===== src/rtl/ov7670_pkg.sv =====
`timescale 1ns/1ps
`default_nettype none
// ----------------------------------------------------------------------------
// ov7670_pkg : shared constants, table-entry layout and sequencer states
// Revision   : 1.0
// ----------------------------------------------------------------------------
package ov7670_pkg;

  localparam logic [7:0] DELAY_MARKER    = 8'hFF;
  localparam logic [7:0] OV7670_WRITE_ID = 8'h42;
  localparam logic [7:0] COM7_ADDR       = 8'h12;

  localparam int ENTRY_W        = 16;
  localparam int ENTRY_ADDR_LSB = 8;
  localparam int ENTRY_DATA_LSB = 0;

  typedef enum logic [3:0] {
    S_RST_HOLD = 4'd0,
    S_BOOT     = 4'd1,
    S_FETCH    = 4'd2,
    S_DECODE   = 4'd3,
    S_WAIT     = 4'd4,
    S_REISSUE  = 4'd5,
    S_DELAY    = 4'd6,
    S_NEXT     = 4'd7,
    S_SETTLE   = 4'd8,
    S_DONE     = 4'd9,
    S_ERROR    = 4'd10
  } seq_state_t;

  function automatic int max_int(input int a, input int b);
    return (a > b) ? a : b;
  endfunction

endpackage
`default_nettype wire


===== src/rtl/ov7670_config_sequencer_if.sv =====
`timescale 1ns/1ps
`default_nettype none
// ----------------------------------------------------------------------------
// ov7670_config_sequencer_if : req/ack byte-write channel to the SCCB master
// Revision                   : 1.0
// ----------------------------------------------------------------------------
interface ov7670_config_sequencer_if;
  logic       req;
  logic [7:0] id;
  logic [7:0] addr;
  logic [7:0] data;
  logic       ack;
  logic       nack;

  modport master (output req, id, addr, data, input ack, nack);
  modport slave  (input req, id, addr, data, output ack, nack);
endinterface
`default_nettype wire


===== src/rtl/ov7670_reg_rom.sv =====
`timescale 1ns/1ps
`default_nettype none
// ----------------------------------------------------------------------------
// ov7670_reg_rom : register table, {addr, data} per entry, 1-cycle read latency
// Revision       : 1.0
// ----------------------------------------------------------------------------
module ov7670_reg_rom
  import ov7670_pkg::*;
#(
  parameter int NUM_REGS = 64,
  parameter int VARIANT  = 0
) (
  input  wire logic                        clk,
  input  wire logic [$clog2(NUM_REGS)-1:0] index,
  output logic      [ENTRY_W-1:0]          entry
);

  logic [ENTRY_W-1:0] w_entry;

  // Unlisted slots are zero-length delay entries, so they cost no SCCB traffic.
  always_comb begin
    w_entry = {DELAY_MARKER, 8'h00};
    if (VARIANT == 1) begin
      case (int'(index))
        0:       w_entry = {COM7_ADDR, 8'h80};
        1:       w_entry = {DELAY_MARKER, 8'h02};
        2:       w_entry = 16'h40D0;
        default: w_entry = {DELAY_MARKER, 8'h00};
      endcase
    end else begin
      case (int'(index))
        0:       w_entry = {COM7_ADDR, 8'h80};
        1:       w_entry = {DELAY_MARKER, 8'h0A};
        2:       w_entry = {COM7_ADDR, 8'h04};
        3:       w_entry = 16'h1101;
        4:       w_entry = 16'h0C00;
        5:       w_entry = 16'h3E00;
        6:       w_entry = 16'h40D0;
        7:       w_entry = 16'h8C00;
        8:       w_entry = 16'h3A04;
        9:       w_entry = 16'h1418;
        10:      w_entry = 16'h1713;
        11:      w_entry = 16'h1801;
        12:      w_entry = 16'h32B6;
        13:      w_entry = 16'h1902;
        14:      w_entry = 16'h1A7A;
        15:      w_entry = 16'h030A;
        default: w_entry = {DELAY_MARKER, 8'h00};
      endcase
    end
  end

  always_ff @(posedge clk) begin
    entry <= w_entry;
  end

endmodule
`default_nettype wire


===== src/rtl/ov7670_config_sequencer.sv =====
`timescale 1ns/1ps
`default_nettype none
// ----------------------------------------------------------------------------
// ov7670_config_sequencer : camera reset/boot, register table walk over SCCB,
//                           then arms pixel capture
// Revision                : 1.0
// ----------------------------------------------------------------------------
module ov7670_config_sequencer
  import ov7670_pkg::*;
#(
  parameter logic [7:0] SCCB_ID           = OV7670_WRITE_ID,
  parameter int         NUM_REGS          = 64,
  parameter int         RESET_HOLD_CYCLES = 25000,
  parameter int         BOOT_CYCLES       = 75000,
  parameter int         DELAY_UNIT        = 25000,
  parameter int         SETTLE_CYCLES     = 250000,
  parameter int         MAX_RETRIES       = 3,
  parameter int         TABLE_VARIANT     = 0
) (
  input  wire logic                           clk,
  input  wire logic                           reset_n,
  input  wire logic                           restart,
  ov7670_config_sequencer_if.master           sccb,
  output logic                                ov7670_reset,
  output logic                                ov7670_pwrdn,
  output logic                                start_capture,
  output logic                                busy,
  output logic                                error,
  output logic      [$clog2(NUM_REGS)-1:0]    err_index
);

  localparam int c_idx_w   = $clog2(NUM_REGS);
  localparam int c_cnt_w   = max_int(20, max_int(8 + $clog2(DELAY_UNIT + 1),
                             max_int($clog2(SETTLE_CYCLES + 1),
                             max_int($clog2(BOOT_CYCLES + 1), $clog2(RESET_HOLD_CYCLES + 1)))));
  localparam int c_retry_w = max_int(1, $clog2(MAX_RETRIES + 1));

  localparam logic [c_idx_w-1:0]   c_last_idx    = c_idx_w'(NUM_REGS - 1);
  localparam logic [c_cnt_w-1:0]   c_hold_last   = c_cnt_w'(RESET_HOLD_CYCLES - 1);
  localparam logic [c_cnt_w-1:0]   c_boot_last   = c_cnt_w'(BOOT_CYCLES - 1);
  localparam logic [c_cnt_w-1:0]   c_settle_last = c_cnt_w'(SETTLE_CYCLES - 1);
  localparam logic [c_cnt_w-1:0]   c_delay_unit  = c_cnt_w'(DELAY_UNIT);
  localparam logic [c_retry_w-1:0] c_retry_last  = c_retry_w'(MAX_RETRIES);

  seq_state_t           r_state;
  logic [c_idx_w-1:0]   r_index;
  logic [c_cnt_w-1:0]   r_cnt;
  logic [c_retry_w-1:0] r_retries;
  logic                 r_req;
  logic [7:0]           r_addr;
  logic [7:0]           r_data;

  logic [ENTRY_W-1:0]   w_entry;
  logic [7:0]           w_entry_addr;
  logic [7:0]           w_entry_data;
  logic [c_cnt_w-1:0]   w_delay_load;

  ov7670_reg_rom #(
    .NUM_REGS (NUM_REGS),
    .VARIANT  (TABLE_VARIANT)
  ) u_rom (
    .clk   (clk),
    .index (r_index),
    .entry (w_entry)
  );

  assign w_entry_addr = w_entry[ENTRY_ADDR_LSB +: 8];
  assign w_entry_data = w_entry[ENTRY_DATA_LSB +: 8];
  // Counter is wide enough that the full 8-bit x DELAY_UNIT product never truncates.
  assign w_delay_load = c_cnt_w'(w_entry_data) * c_delay_unit;

  assign sccb.req  = r_req;
  assign sccb.id   = SCCB_ID;
  assign sccb.addr = r_addr;
  assign sccb.data = r_data;

  always_ff @(posedge clk or negedge reset_n) begin
    if (!reset_n) begin
      r_state       <= S_RST_HOLD;
      r_index       <= '0;
      r_cnt         <= '0;
      r_retries     <= '0;
      r_req         <= 1'b0;
      r_addr        <= 8'h00;
      r_data        <= 8'h00;
      ov7670_reset  <= 1'b0;
      ov7670_pwrdn  <= 1'b0;
      start_capture <= 1'b0;
      busy          <= 1'b1;
      error         <= 1'b0;
      err_index     <= '0;
    end else begin
      ov7670_pwrdn <= 1'b0;
      case (r_state)
        S_RST_HOLD: begin
          ov7670_reset <= 1'b0;
          if (r_cnt == c_hold_last) begin
            r_cnt        <= '0;
            ov7670_reset <= 1'b1;
            r_state      <= S_BOOT;
          end else begin
            r_cnt <= r_cnt + 1'b1;
          end
        end
        S_BOOT: begin
          if (r_cnt == c_boot_last) begin
            r_cnt   <= '0;
            r_state <= S_FETCH;
          end else begin
            r_cnt <= r_cnt + 1'b1;
          end
        end
        S_FETCH: r_state <= S_DECODE;
        S_DECODE: begin
          if (w_entry_addr == DELAY_MARKER) begin
            r_cnt   <= w_delay_load;
            r_state <= S_DELAY;
          end else begin
            r_addr  <= w_entry_addr;
            r_data  <= w_entry_data;
            r_req   <= 1'b1;
            r_state <= S_WAIT;
          end
        end
        S_WAIT: begin
          // nack has priority so a simultaneous ack/nack is retried
          if (sccb.nack) begin
            r_req <= 1'b0;
            if (r_retries == c_retry_last) begin
              err_index <= r_index;
              error     <= 1'b1;
              busy      <= 1'b0;
              r_state   <= S_ERROR;
            end else begin
              r_retries <= r_retries + 1'b1;
              r_state   <= S_REISSUE;
            end
          end else if (sccb.ack) begin
            r_req     <= 1'b0;
            r_retries <= '0;
            r_state   <= S_NEXT;
          end
        end
        S_REISSUE: begin
          r_req   <= 1'b1;
          r_state <= S_WAIT;
        end
        S_DELAY: begin
          if (r_cnt == '0) begin
            r_state <= S_NEXT;
          end else begin
            r_cnt <= r_cnt - 1'b1;
          end
        end
        S_NEXT: begin
          if (r_index == c_last_idx) begin
            r_cnt   <= '0;
            r_state <= S_SETTLE;
          end else begin
            r_index <= r_index + 1'b1;
            r_state <= S_FETCH;
          end
        end
        S_SETTLE: begin
          if (r_cnt == c_settle_last) begin
            start_capture <= 1'b1;
            busy          <= 1'b0;
            r_state       <= S_DONE;
          end else begin
            r_cnt <= r_cnt + 1'b1;
          end
        end
        S_DONE: begin
          // Re-walk the table only; the camera keeps its power-on state.
          if (restart) begin
            start_capture <= 1'b0;
            busy          <= 1'b1;
            r_index       <= '0;
            r_state       <= S_FETCH;
          end
        end
        S_ERROR: begin
          if (restart) begin
            error        <= 1'b0;
            err_index    <= '0;
            busy         <= 1'b1;
            r_index      <= '0;
            r_cnt        <= '0;
            r_retries    <= '0;
            ov7670_reset <= 1'b0;
            r_state      <= S_RST_HOLD;
          end
        end
        default: r_state <= S_RST_HOLD;
      endcase
    end
  end

endmodule
`default_nettype wire


===== src/flat_wrapper.sv =====
// flat-port wrapper written by rule: the top's interface ports become plain ports
module ov7670_config_sequencer_flat import ov7670_pkg::*;
#(
  parameter logic [7:0] SCCB_ID           = OV7670_WRITE_ID,
  parameter int         NUM_REGS          = 64,
  parameter int         RESET_HOLD_CYCLES = 25000,
  parameter int         BOOT_CYCLES       = 75000,
  parameter int         DELAY_UNIT        = 25000,
  parameter int         SETTLE_CYCLES     = 250000,
  parameter int         MAX_RETRIES       = 3,
  parameter int         TABLE_VARIANT     = 0
)
  (clk, reset_n, restart, ov7670_reset, ov7670_pwrdn, start_capture, busy, error, err_index, sccb_req, sccb_id, sccb_addr, sccb_data, sccb_ack, sccb_nack);
  ov7670_config_sequencer_if sccb_i ();
  input  wire logic clk;
  input  wire logic reset_n;
  input  wire logic restart;
  output logic ov7670_reset;
  output logic ov7670_pwrdn;
  output logic start_capture;
  output logic busy;
  output logic error;
  output logic      [$clog2(NUM_REGS)-1:0] err_index;
  output wire logic [$bits(sccb_i.req)-1:0] sccb_req;
  output wire logic [$bits(sccb_i.id)-1:0] sccb_id;
  output wire logic [$bits(sccb_i.addr)-1:0] sccb_addr;
  output wire logic [$bits(sccb_i.data)-1:0] sccb_data;
  input wire logic [$bits(sccb_i.ack)-1:0] sccb_ack;
  input wire logic [$bits(sccb_i.nack)-1:0] sccb_nack;
  assign sccb_req = sccb_i.req;
  assign sccb_id = sccb_i.id;
  assign sccb_addr = sccb_i.addr;
  assign sccb_data = sccb_i.data;
  assign sccb_i.ack = sccb_ack;
  assign sccb_i.nack = sccb_nack;
  ov7670_config_sequencer #(.SCCB_ID(SCCB_ID), .NUM_REGS(NUM_REGS), .RESET_HOLD_CYCLES(RESET_HOLD_CYCLES), .BOOT_CYCLES(BOOT_CYCLES), .DELAY_UNIT(DELAY_UNIT), .SETTLE_CYCLES(SETTLE_CYCLES), .MAX_RETRIES(MAX_RETRIES), .TABLE_VARIANT(TABLE_VARIANT)) u_core (.clk(clk), .reset_n(reset_n), .restart(restart), .sccb(sccb_i), .ov7670_reset(ov7670_reset), .ov7670_pwrdn(ov7670_pwrdn), .start_capture(start_capture), .busy(busy), .error(error), .err_index(err_index));
endmodule

===== config.mk =====
export PLATFORM = ihp-sg13g2
export DESIGN_NAME = ov7670_config_sequencer_flat
export DESIGN_NICKNAME = d
export VERILOG_FILES = /design/src/rtl/ov7670_pkg.sv /design/src/rtl/ov7670_config_sequencer_if.sv /design/src/rtl/ov7670_reg_rom.sv /design/src/rtl/ov7670_config_sequencer.sv /design/src/flat_wrapper.sv
export SDC_FILE = /design/constraint.sdc
export NUM_CORES = 1
export LEC_CHECK = 0
export ABC_AREA = 1
export ABC_CLOCK_PERIOD_IN_PS = 2700
export BUFFER_PORTS_ARGS = -buffer_cell sg13g2_buf_2
export CAP_MARGIN = 20
export CORE_ASPECT_RATIO = 0.5
export CORE_MARGIN = 20
export CORE_UTILIZATION = 59
export CTS_BUF_LIST = sg13g2_buf_4
export DETAILED_ROUTE_END_ITERATION = 8
export PLACE_DENSITY = 0.79
export SLEW_MARGIN = 20
export SYNTH_ARGS = -nofsm -noshare
export SYNTH_HDL_FRONTEND = slang
export SYNTH_SLANG_ARGS = --single-unit

===== constraint.sdc =====
create_clock -name clk -period 2.7 [get_ports clk]
set_input_delay 0.405 -clock clk [delete_from_list [all_inputs] [get_ports clk]]
set_output_delay 0.405 -clock clk [all_outputs]
set_load 0.005 [all_outputs]

==> Word level (Yosys, flattened, before mapping) <==
Memories as Yosys holds them, arrays and structs flattened. A register that Yosys moved wholly into a read port is not among the register bits.
Index checks and enable logic that the tools add are counted.
Widths: inputs -> output; s select.
{ "totals": {"output_inout_bits": 36, "register_bits": 62, "n_memories": 1, "rom_bits": 256} }
{ "op_classes": {"reduce_logical": 22, "eq_ne": 33, "bitwise_logic": 1, "n_mux": 48, "multipliers": 1, "add_sub_neg": 4} }
{ "memory_table": {"columns": ["memory", "depth", "word_bits", "rd", "rd_clocked_by_memory_dff", "wr", "line_no", "rtl"], "rows": [
  ["(name not given)", 16, 16, 1, 1, 0, "ov7670_reg_rom.sv:31", "case (int'(index))"]
]} }
{ "op_table": {"columns": ["cell", "n"], "rows": [
  ["$mux 23", 7],
  ["$pmux 23 s7", 1],
  ["$pmux 4 s11", 1],
  ["$mux 4", 10],
  ["$mux 6", 4],
  ["$pmux 6 s2", 2],
  ["$add 23x1->23 const B", 1],
  ["$eq 23x15->1 const B", 1],
  ["$eq 23x17->1 const B", 1],
  ["$eq 23x18->1 const B", 1],
  ["$logic_not 23->1", 1],
  ["$sub 23x1->23 const B", 1],
  ["$mul 8x12->20 const B", 1],
  ["$eq 4x3->1 const B", 4],
  ["$ne 2x1->1 const B", 8],
  ["$ne 2x2->1 const B", 7],
  ["$eq 4x4->1 const B", 3],
  ["$mux 1", 12],
  ["$mux 2", 5],
  ["$reduce_and 3->1", 3],
  ["$eq 4x2->1 const B", 2],
  ["$eq 8x8->1 const B", 1],
  ["$reduce_and 4->1", 2],
  ["$reduce_bool 2->1", 4],
  ["20 further kinds", 26]
]} }

==> Logic depth before layout (Yosys ltp) <==
Gate-level depths: netlist of run 1.
{ "depth": {"word_depth": 4, "ltp_mapped": 24, "mapped_depth_nobuf": 24} }

==> Modules after synthesis <==
Synthesis of run 1 repeated with hierarchy kept, for this count alone.
{ "unflattened": {"cells_unflattened": 929, "area_unflattened_um2": 11074.6} }
{ "by_module_without_submodules": {"columns": ["mod", "cells_per_inst", "n_inst", "area_per_inst_um2"], "rows": [
  ["ov7670_config_sequencer", 851, 1, 9697.6],
  ["ov7670_reg_rom", 78, 1, 1377.1]
]} }

==> Least setup slack after synthesis of run 1 <==
Ideal clock, no wire load.
{ "synth_path": {"path_type": "flip-flop to flip-flop", "from": "register u_core.r_cnt[0]", "to": "register u_core.r_state[1]", "n_path_buf": 1, "stages_incl_launch_ff": 22, "slack_ns": 0.717, "t_arrival_ns": 1.859, "synth_period_minus_slack_ns": 1.983, "cell_sequence": "dfrbpq_1 > nor2_2 > nand2_2 > nor4_2 > nand2_2 > nor2_2 > nand2_2 > nor2_2 > nand2_2 > nor2_2 > nand2_2 > nor2_2 > nand2_2 > inv_2 > nand2_2 > nor2_2 > nand3_1 > o21ai_1 > nand3_1 > buf_4 > nor2_1 > a21oi_1"} }
{ "synth_between": {"elab_chain_len": 3} }
{ "synth_rtl": {"columns": ["element", "line_no", "rtl"], "rows": [
  ["from (decl)", "ov7670_config_sequencer.sv:47", "logic [c_cnt_w-1:0] r_cnt;"],
  ["from (signal assigned)", "ov7670_config_sequencer.sv:102", "r_cnt <= r_cnt + 1'b1;"],
  ["from (signal assigned)", "ov7670_config_sequencer.sv:110", "r_cnt <= r_cnt + 1'b1;"],
  ["from (signal assigned)", "ov7670_config_sequencer.sv:116", "r_cnt <= w_delay_load;"],
  ["$eq 23x15->1 (tied with other cells)", "ov7670_config_sequencer.sv:97", "if (r_cnt == c_hold_last) begin"],
  ["$ne 2x1->1 (no source line)", null, null],
  ["$reduce_and 7->1 (no source line) *", null, null],
  ["to (signal assigned)", "ov7670_config_sequencer.sv:100", "r_state <= S_BOOT;"],
  ["to (signal assigned)", "ov7670_config_sequencer.sv:108", "r_state <= S_FETCH;"],
  ["to (signal assigned)", "ov7670_config_sequencer.sv:113", "S_FETCH: r_state <= S_DECODE;"],
  ["to (decl)", "ov7670_config_sequencer.sv:45", "seq_state_t r_state;"]
]} }
Mark *: on every way between the ends. The rest lies on a longest branch, timed or not.
A chain may end at the register's enable or synchronous reset.

==> Final worst setup path of run 1 <==
{ "layout_path": {"from": "register u_core.r_cnt[0]", "to": "register u_core.r_state[0]"} }
The elaborated chain is that of the path after synthesis.

==> results.md, run 1 <==
* First-pass detailed-route iteration total at 5
* Count of cell types in the netlist at 32
* GR peak layer: Metal2
* # setup viols final at 0
* Metal3 usage at 15.30%
* Vias in the first global route at 5959
* Endpoints failing hold at 0
* Via-to-Cell Ratio at 6.013
* Critical Path AT at approximately 2600 ps
* Inserted Diodes at 0
* GRT overflow at 0
* Clk_skew at approximately 11 ps
* Metal2 Use GR at 20.94%
* First-pass GRT wire length at 34930 um
* Clock Sinks at between 70 and 80
* Final WL at ~22000 um
* Worst Path Buf+Inv at 1
* CP peak stage delay at 230 ps
* Int Pwr at 3.639 mW
* N_taps at 0
* Max-fanout violation count at 1
* CTS root buffer: buf_4
* Startpoint types: register
* Cts hold-fix bufs at 0
* Worst skew pair latency at 290 ps
* Mapped Avg Cell Area at 11.73 sq um
* CP top delay family: simple AND/OR/NAND/NOR gates
* Io pins at slightly above 40
* Post-CTS Setup Bufs at 0
* Dpl ws at between 300 and 400 ps
* Final Slew Violations at 0
* Fraction of layout cells with a size suffix above 1 at 7.957%
* Gp weighted congestion at just under 0.5
* Yosys reg bits at 78
* GRT Metal4 Usage at less than 1%
* Critical path capture point type: register
* Failing checks: fanout limit
* LEAKAGE at 455.0 nW
* DR iter-0 viols at about 350
* Worst Min Path Start: u_core.sccb.addr[7]
* Most frequent CP cell: nand2_2
* Initial antenna violation count at 0
* Core area at ~18000 sq um
* Cell Rows at 25
* Power share of the clock group at 8.2%
* Net Sw Power at 2.548 mW
* Post-DP HPWL at around 18000 um
* Die Wd at 234.7 um
* Gate power share at 50.3%
* CP Data Required Time at 2860 ps
* Reg2reg start: u_core.r_cnt[0]
* Min cycle time layout at 2449 ps
* CTS tree: built
* Die area at around 32000 sq um
* Flop2flop setup slack at 250 ps
* Post-route ant nets at 0
* Reg2reg path depth at 19
* Post-synthesis sequential area ratio at 34.18%
* Vias post-DR at 6121
* Max-cap viol count at 0
* Sw Share at 41.18%
* Max frequency at 0.4083 GHz
* Largest net degree at the start of global routing at 17
* Worst-path clk slew at 50 ps
* Slowest-stage cell, CP: nand3_1
* Slew of the pin with the lowest slew margin at about 380 ps
* Final nets at ~1000
* Worst hold path class: register to register
* Clock buffer depth at 2
* Setup TNS at 0 ps
* Smallest setup slack after layout at 250.7 ps
* Hold EP: u_core.sccb.addr[7]
* Max-slew headroom at 84.70%
* Post-synthesis cell count at ~950
* Peak supply drop at 10440 uV
* Hold Crit Depth at 2
* Seq pwr share at 41.5%
* Synthesis-to-finish area growth at 4.495%
* GRT Util Overall at 8.943%
* Cts bufs inserted at 17
* Cts repair resizes at 0
* CP max FO at 5
* Tcrit/Tclk final at 90.72%
* Starting Density at 60.86%
* Outcome: finished, violations left
* Cell Chain, Critical Path: nor2_2 > nand2_2 > nor4_2 > nand2_2 > nor2_2 > nand2_2 > nor2_2 > nand2_2 > nor2_2 > nand2_2 > nor2_2 > nand2_2 > inv_2 > nand2_2 > nor2_2 > nand3_1 > o21ai_1 > nand3_1 > o21ai_1
* Crit Path Class: register to register
* Critical Path Source: u_core.r_cnt[0]
* Post-route DRC at 0
* R2R Path End: u_core.r_state[0]
* Area of the mapped netlist at between 10000 and 15000 sq um
* Die Span Y at 137.3 um
* # H-tree levels at 4
* Ys Warns at 1
* Power Density at 529.6 nW/um^2
* Post-DR wirelength/cell at 21.50 um
* RSZ-0062 raised after global routing: false
* Port bufs at 31
kinds of logic after synthesis:
group	Yosys count	share of synthesized area, %
compound gates	169	14.52
xor+xnor	40	5.193
buf+inv	192	11.49
flops	78	34.18
other cells	2	0.1298
simple gates	472	34.49
stage by stage:
step | hold WS [ps] | std cells | instance area (sq um) | util [%] | total power [mW]
finish | 293.0 | 1018 | 11680 | 63.60 | 6.187
floorplan | 268.3 | 976 | 11350 | - | 4.942
detailed placement | 281.5 | 999 | 11430 | 62.19 | 5.650
global placement | 280.0 | 999 | 11430 | 62.19 | 5.566
global route | 309.5 | 1018 | 11680 | 63.60 | 6.643
CTS | 295.0 | 1018 | 11680 | 63.60 | 6.163
worst min-delay path: stages (launching register included):
cell,delay [ps]
dfrbpq_1,180
nand2_1,40
o21ai_1,40
state kept, by name, indices dropped and copies added, names as in the netlist:
register              flops
u_core.start_capture      1
u_core.sccb.addr          8
u_core.busy               1
u_core.sccb.req           1
u_core.r_cnt             23
u_core.r_retries          2
u_core.r_state            4
u_core.err_index          6
u_core.ov7670_reset       1
u_core.r_index            6
u_core.sccb.data          8
u_core.u_rom.entry       16
u_core.error              1
cell type report:
| type | count | area (sq um) |
|---|---|---|
| flip-flops and latches | 78 | 3821 |
| tie cells | 25 | 181.4 |
| inverters | 149 | 825.6 |
| fillers | 1045 | 6688 |
| repair buffers | 66 | 537.1 |
| multi-input cells | 681 | 6060 |
| clock inverters | 2 | 10.89 |
| clock buffers | 17 | 246.8 |
per-layer routing:
layer / up-vias / wire, um
Metal1: 3212 / -
Metal2: 2756 / 11110
Metal3: 151 / 10100
Metal4: 2 / 676
Metal5: - / 1
cell usage in the layout (no fill, tap or decap), types with 5 or more instances in the layout:
cell        n
nand2b_1   11
tielo       7
dfrbpq_1   78
a22oi_1    12
nor4_1      7
nand2_1   192
o21ai_1    74
nor2b_1    13
nand2_2    11
nor2_2     12
tiehi      18
nand4_1    12
inv_2       5
nand3_1    72
a21oi_1    67
inv_1     145
nor2_1    104
buf_1      34
xor2_1      9
xnor2_1    31
a21o_1     10
a221oi_1    6
buf_2      32
buf_4      17
nor3_1     29
Yosys cell counts, drive strengths merged:
cell | count | area [sq um]
nor4 | 8 | 97.98
inv | 149 | 825.6
a21o | 10 | 127.0
nand2 | 203 | 1513
a221oi | 6 | 87.09
tiehi | 1 | 7.258
tielo | 1 | 7.258
nand3 | 72 | 653.2
nand3b | 1 | 12.70
xor2 | 9 | 130.6
nand4 | 12 | 130.6
and3 | 1 | 12.70
a22oi | 12 | 130.2
buf | 43 | 459.0
nor3 | 31 | 295.7
nor2 | 116 | 885.4
o21ai | 74 | 671.3
nor2b | 13 | 117.9
xnor2 | 31 | 450.0
and2 | 4 | 36.29
a21oi | 67 | 607.8
dfrbpq | 78 | 3821
nand2b | 11 | 99.79
worst max-delay path by stage:
stage	end	slack [ps]	depth (start not counted)
floorplan	u_core.r_state[1]	720	21
global placement	u_core.r_state[1]	440	20
detailed placement	u_core.r_state[0]	320	19
CTS	u_core.r_state[0]	300	19
global route	u_core.r_state[1]	40	20
finish	u_core.r_state[0]	250	19
power by group through the flow:
| stage | logic [mW] | registers [mW] | clock network [mW] |
|---|---|---|---|
| global placement | 2.99 | 2.57 | 0 |
| detailed placement | 3.07 | 2.58 | 0 |
| floorplan | 2.49 | 2.45 | 0 |
| CTS | 3.08 | 2.56 | 0.522 |
| finish | 3.11 | 2.57 | 0.510 |
| global route | 3.47 | 2.61 | 0.563 |
Power figures use the tool's default switching activity.
==> run 2: changes to the inputs <==
--- a/config.mk
+++ b/config.mk
@@ -18,4 +18,5 @@
 export SLEW_MARGIN = 20
 export SYNTH_ARGS = -nofsm -noshare
 export SYNTH_HDL_FRONTEND = slang
+export SYNTH_HIERARCHICAL = 1
 export SYNTH_SLANG_ARGS = --single-unit
==> results.md, run 2 <==
* Final WL at 21790 um (-0.43%)
* Endpoints failing hold at 0 (unchanged)
* DR iter-0 viols at 304 (-12%)
* Vias post-DR at 6129 (+0.13%)
* Worst-path clk slew at 50 ps (about the same)
* Post-route DRC at 0 (unchanged)
* # H-tree levels at 4 (unchanged)
* Max frequency at 0.4034 GHz (-1.2%)
* Setup TNS at 0 ps (unchanged)
* Power Density at 175.6 nW/um^2 (-67%)
* Startpoint types: register
* GRT Util Overall at 9.054% (+0.11 points)
* Synthesis-to-finish area growth at 5.439%
* Worst hold path class: register to register
* Worst skew pair latency at 290 ps (about the same)
* Hold Crit Depth at 2 (unchanged)
* Top flop regs: u_core/r_cnt: 23 flops, u_core/u_rom/entry: 16 flops
* Die area at 32000 sq um (-0.72%)
* CP peak stage delay at 210 ps (-20 ps)
* Leading cell type in the layout, fill and taps excluded: nand2_1
* First-pass detailed-route iteration total at 5 (unchanged)
* Final Slew Violations at 0 (unchanged)
* R2R Path End: u_core/r_cnt[2]
* Cts hold-fix bufs at 0 (unchanged)
* Failing checks: fanout limit
* Reg2reg start: u_core/r_cnt[0]
* Hold EP: u_core/start_capture
* Max-slew headroom at 85.53% (+0.84 points)
* Post-synth top flop: dfrbpq_1
* Cell Chain, Critical Path: nor2_2 > nand3_1 > nand2b_2 > inv_1 > nand3_1 > nor2_2 > nand2_1 > nor2_2 > nand2_2 > nor2_2 > nand2_1 > nor2_2 > nand2_2 > nor2_2 > nand3_1 > nand2_1 > buf_1 > nand2_1 > o21ai_1
* Leading area contributor after synthesis: dfrbpq_1
* Mapped Avg Cell Area at 11.92 sq um (+1.6%)
* First-pass GRT wire length at 35200 um (+0.78%)
* Cts repair resizes at 0 (unchanged)
* Inserted Diodes at 0 (unchanged)
* Most frequent cell after synthesis: nand2_1
* Starting Density at 63.11% (+2.3 points)
* Share of the synthesized area in the top cell type at 34.50% (+0.32 points)
* Reg2reg path depth at 19 (unchanged)
* Top cells by area, synth: dfrbpq_1 35%, nand2_1 12%, nand3_1 6.3%, nor2_1 6.1%, inv_1 5.9%
* Post-synthesis sequential area ratio at 34.50% (+0.32 points)
* CP Data Required Time at 2860 ps (about the same)
* Post-layout power at 2.050 mW (-67%)
* Fraction of layout cells with a size suffix above 1 at 8.818% (+0.86 points)
* Outcome: finished, violations left
* Area of the mapped netlist at 11080 sq um (-0.94%)
* Most frequent CP cell: nor2_2
* Ys Warns at 5 (+4)
* Flop2flop setup slack at 220 ps (-30 ps)
* # setup viols final at 0 (unchanged)
* Slew of the pin with the lowest slew margin at 362.8 ps (-20.94 ps)
* Largest net degree at the start of global routing at 17 (unchanged)
* Cell Rows at 24 (-4.0%)
* Peak supply drop at 6208 uV (-41%)
* Most frequent cells in the layout: 188 x nand2_1, 122 x inv_1, 93 x nor2_1, 78 x dfrbpq_1, 77 x nand3_1
* Slowest-stage cell, CP: dfrbpq_1
* Critical Path AT at 2640 ps (+30 ps)
* Gp weighted congestion at 0.4920 (+0.26%)
* Max-fanout violation count at 1 (unchanged)
* Die Wd at 233.8 um (-0.39%)
* Initial antenna violation count at 0 (unchanged)
* Tcrit/Tclk final at 91.81% (+1.1 points)
* Die Span Y at 136.9 um (-0.33%)
* Post-synthesis cell count at 929 (-2.5%)
* Clock Sinks at 78 (unchanged)
* Max-cap viol count at 0 (unchanged)
* GRT overflow at 0 (unchanged)
* Io pins at 41 (unchanged)
* Post-route ant nets at 0 (unchanged)
* Crit Path Class: register to register
* Worst Min Path Start: u_core/start_capture
* Most flops, register: u_core/r_cnt
* Yosys reg bits at 78 (unchanged)
* Post-DP HPWL at 17530 um (-1.5%)
* Core area at 17550 sq um (-4.5%)
* CTS tree: built
* Post-CTS Setup Bufs at 0 (unchanged)
* Min cycle time layout at 2479 ps (+29.57 ps)
* Max reg flops at 23 (unchanged)
* Critical path capture point type: register
* Clk_skew at 10.90 ps (+0.1710 ps)
* CP max FO at 8 (+3)
* Count of cell types in the netlist at 37 (+16%)
* Cts bufs inserted at 17 (unchanged)
* Post-DR wirelength/cell at 21.83 um (+1.6%)
* Post-synth top cells: 188 x nand2_1, 120 x inv_1, 93 x nor2_1, 78 x dfrbpq_1, 77 x nand3_1
* Final nets at 1003 (-2.0%)
* Port bufs at 31 (unchanged)
* Critical Path Source: u_core/r_cnt[0]
* CTS root buffer: buf_4
* Clock buffer depth at 2 (unchanged)
* Vias in the first global route at 5921 (-0.64%)
* LEAKAGE at 411.2 nW (-9.6%)
* RSZ-0062 raised after global routing: false
* Via-to-Cell Ratio at 6.141 (+2.1%)
* N_taps at 0 (unchanged)
[run 2: how the worst max path moves through the flow]
stage / endpoint / slack [ps]
floorplan: u_core/r_cnt[22] / 680
global placement: u_core/r_cnt[22] / 380
detailed placement: u_core/r_cnt[22] / 280
CTS: u_core/r_cnt[22] / 250
global route: u_core/r_cnt[21] / 7
finish: u_core/r_cnt[2] / 220
[run 2: kinds of logic after synthesis]
logic type                count (synthesis)  synth area share [%]
AOI/OAI and AO/OA                       160                 13.82
xor gates and xnor gates                 45                 5.898
buffers and inverters                   165                 9.830
DFF                                      78                 34.50
muxes                                     1                0.1638
other                                     3                0.1966
and+or+nand+nor                         477                 35.58
[run 2: layout make-up]
type	instances	area, sq um
multi-input combinational	683	6144
fill	958	5871
sequential	78	3821
inverter	129	751.2
timing repair buffer	64	522.5
clock buffer	17	246.8
tie	25	181.4
clock inverter	2	10.89
[run 2: power by group]
| part | internal, mW | switching, mW | total [mW] |
|---|---|---|---|
| Sequential | 1.51 | 0.000336 | 1.51 |
| Clock | 0.232 | 0.286 | 0.518 |
| Combinational | 0.00468 | 0.0198 | 0.0246 |
[run 2: critical path, delay by kind of cell, from the launching register on]
family          cells  cell delay [ps]
simple gates       16             1850
compound gates      1               50
buf+inv             2              260
flops               1              210
[run 2: per-layer routing]
metal   wire length [um]  vias to the layer above  GRT usage (%)
Metal3             10460                      161          16.25
Metal5                33                        -              0
Metal1                 -                     3162              -
Metal2             10630                     2801          20.34
Metal4               668                        5              0
[run 2: metrics by stage]
step | worst slack (ps) | util [%] | instance area (sq um) | std cells | hold WS, ps
after global routing | 7.377 | 66.54 | 11680 | 998 | 304.2
after floorplan | 677.7 | - | 11230 | 951 | 268.4
after detailed placement | 278.8 | 65.07 | 11420 | 979 | 280.9
final | 221.1 | 66.54 | 11680 | 998 | 292.9
after global placement | 381.6 | 65.07 | 11420 | 979 | 279.5
after CTS | 254.1 | 66.54 | 11680 | 998 | 295.2
==> run 3: changes to the inputs <==
--- a/config.mk
+++ b/config.mk
@@ -7,7 +7,7 @@
 export LEC_CHECK = 0
 export ABC_AREA = 1
 export ABC_CLOCK_PERIOD_IN_PS = 2700
-export BUFFER_PORTS_ARGS = -buffer_cell sg13g2_buf_2
+export BUFFER_PORTS_ARGS = -buffer_cell sg13g2_buf_4
 export CAP_MARGIN = 20
 export CORE_ASPECT_RATIO = 0.5
 export CORE_MARGIN = 20
==> results.md, run 3 (synthesized netlist as in run 2, its figures left out) <==
* Die Wd at 233.8 um (unchanged)
* Most flops, register: u_core/r_cnt
* Reg2reg path depth at 20 (+1)
* Int Pwr at 1.745 mW (about the same)
* # H-tree levels at 4 (unchanged)
* CTS root buffer: buf_4
* Critical path capture point type: register
* First-pass detailed-route iteration total at 5 (unchanged)
* Flop2flop setup slack at 220 ps (about the same)
* Min cycle time layout at 2481 ps (+2.302 ps)
* CP top delay family: simple AND/OR/NAND/NOR gates
* CP Data Required Time at 2860 ps (about the same)
* Gate power share at 1.3% (about the same)
* Startpoint types: register
* Core area at 17550 sq um (unchanged)
* Port bufs at 31 (unchanged)
* Via-to-Cell Ratio at 6.069 (-1.2%)
* Die Span Y at 136.9 um (unchanged)
* CP max FO at 7 (-1)
* Power Density at 172.2 nW/um^2 (-1.9%)
* Post-route DRC at 0 (unchanged)
* Synthesis-to-finish area growth at 7.323%
* Vias post-DR at 6087 (-0.69%)
* Cell Rows at 24 (unchanged)
* Starting Density at 63.11% (unchanged)
* Cell Chain, Critical Path: nor2_2 > nand3_1 > nand2b_2 > inv_1 > nand3_1 > nor2_2 > nand2_1 > nor2_2 > nand2_2 > nor2_2 > nand2_1 > nor2_2 > nand2_2 > nor2_2 > nand3_1 > nand2_2 > buf_1 > a21oi_1 > nor2b_2 > nor2_1
* Post-DR wirelength/cell at 21.98 um (+0.67%)
* DR iter-0 viols at 349 (+15%)
* Final Core Density at 67.73% (+1.2 points)
* Post-route ant nets at 0 (unchanged)
* Leading cell type in the layout, fill and taps excluded: nand2_1
* Initial antenna violation count at 0 (unchanged)
* LEAKAGE at 402.3 nW (-2.2%)
* Max-cap viol count at 0 (unchanged)
* Vias in the first global route at 5991 (+1.2%)
* Max reg flops at 23 (unchanged)
* Most frequent cells in the layout: 187 x nand2_1, 122 x inv_1, 93 x nor2_1, 78 x dfrbpq_1, 77 x nand3_1
* Crit Path Class: register to register
* Gp weighted congestion at 0.4929 (+0.18%)
* Largest net degree at the start of global routing at 17 (unchanged)
* Setup TNS at 0 ps (unchanged)
* Tcrit/Tclk final at 91.90% (about the same)
* Critical Path AT at 2640 ps (about the same)
* Clk_skew at 10.39 ps (-0.5083 ps)
* Critical Path Stages at 20 (+1)
* N_taps at 0 (unchanged)
* Fraction of layout cells with a size suffix above 1 at 8.873% (+0.056 points)
* Worst hold path class: register to register
* Net Sw Power at 301.4 uW (-1.5%)
* Die area at 32000 sq um (unchanged)
* Final Slew Violations at 0 (unchanged)
* Max frequency at 0.4030 GHz (about the same)
* First-pass GRT wire length at 35810 um (+1.7%)
* CP peak stage delay at 210 ps (about the same)
* Clock Sinks at 78 (unchanged)
* Top flop regs: u_core/r_cnt: 23 flops, u_core/u_rom/entry: 16 flops
* Seq pwr share at 73.7% (+0.2 points)
* Max-slew headroom at 86.99% (+1.5 points)
* Worst Path Buf+Inv at 2 (unchanged)
* CTS tree: built
* Slowest-stage cell, CP: dfrbpq_1
* Final nets at 1008 (+0.50%)
* Cts bufs inserted at 17 (unchanged)
* Peak supply drop at 2937 uV (-53%)
* Hold Crit Depth at 2 (unchanged)
* # setup viols final at 0 (unchanged)
* GRT Util Overall at 9.171% (+0.12 points)
* Io pins at 41 (unchanged)
* Post-DP HPWL at 17820 um (+1.6%)
* Max-fanout violation count at 1 (unchanged)
* Clock buffer depth at 2 (unchanged)
* Inserted Diodes at 0 (unchanged)
* Fin cells at 1003 (+0.50%)
* Failing checks: fanout limit
* Worst-path clk slew at 50 ps (about the same)
* Power share of the clock group at 25.1% (-0.2 points)
* Outcome: finished, violations left
* Most frequent CP cell: nor2_2
* GRT overflow at 0 (unchanged)
* Inst Count DP at 980 (+0.10%)
* Endpoints failing hold at 0 (unchanged)
* Slew of the pin with the lowest slew margin at 326.3 ps (-36.53 ps)
* Sw Share at 14.72% (-0.19 points)
* Worst skew pair latency at 290 ps (about the same)
* Final WL at 22050 um (+1.2%)
## run 3: cell count changes in the layout (fill, tap and decap cells not counted), sizes merged
cell | previous run | this run
buf | 81 | 86
## run 3: per-layer routing
layer / up-vias / wire length [um] / GRT usage, %
Metal1: 3183 / - / -
Metal5: - / 25 / 0
Metal2: 2745 / 10670 / 20.44
Metal3: 155 / 10740 / 16.59
Metal4: 4 / 609 / 0
## run 3: tightest hold or removal path: cells and delay by family (launching register included)
family / cells / cell delay (ps)
buf+inv: 1 / 30
flops: 1 / 180
compound gates: 1 / 50
## run 3: stage by stage
step / total power [mW] / setup WS (ps) / hold WS, ps / instance area (sq um)
floorplan: 1.535 / 677.7 / 268.4 / 11230
global placement: 1.552 / 368.3 / 282.6 / 11590
detailed placement: 1.553 / 205.0 / 284.2 / 11590
CTS: 2.063 / 187.8 / 300.3 / 11850
global route: 2.104 / -9.760 / 311.5 / 11890
finish: 2.047 / 218.8 / 296.7 / 11890
## run 3: what timing repair did
action                                  in CTS  in global routing
endpoints found under the setup margin       0                 21
setup buffers                                0                  4
gates resized for setup                      0                  2
hold endpoints to repair                     0                  0
hold buffers                                 0                  0
## run 3: layout make-up
class / count / area (sq um)
clock buffer: 17 / 246.8
clock inverter: 2 / 10.89
fill: 947 / 5663
inverter: 129 / 751.2
multi-input combinational: 683 / 6147
sequential: 78 / 3821
tie: 25 / 181.4
timing repair buffer: 69 / 727.6
## run 3: final timing paths
check / start / to
max: u_core/r_cnt[0] / u_core/r_cnt[22]
min: u_core/r_retries[1] / u_core/r_retries[1]
max reg2reg: u_core/r_cnt[0] / u_core/r_cnt[22]
min reg2reg: u_core/r_retries[1] / u_core/r_retries[1]
max in group asynchronous: reset_n / u_core/r_cnt[18]
min in group asynchronous: reset_n / u_core/sccb.addr[5]
## run 3: power by group through the flow
stage                     clock, mW  combinational [mW]  sequential [mW]
after CTS                     0.531              0.0253             1.51
after detailed placement          0              0.0252             1.53
after global routing          0.569              0.0296             1.51
after global placement            0              0.0248             1.53
after floorplan                   0             0.00716             1.53
final                         0.513              0.0259             1.51
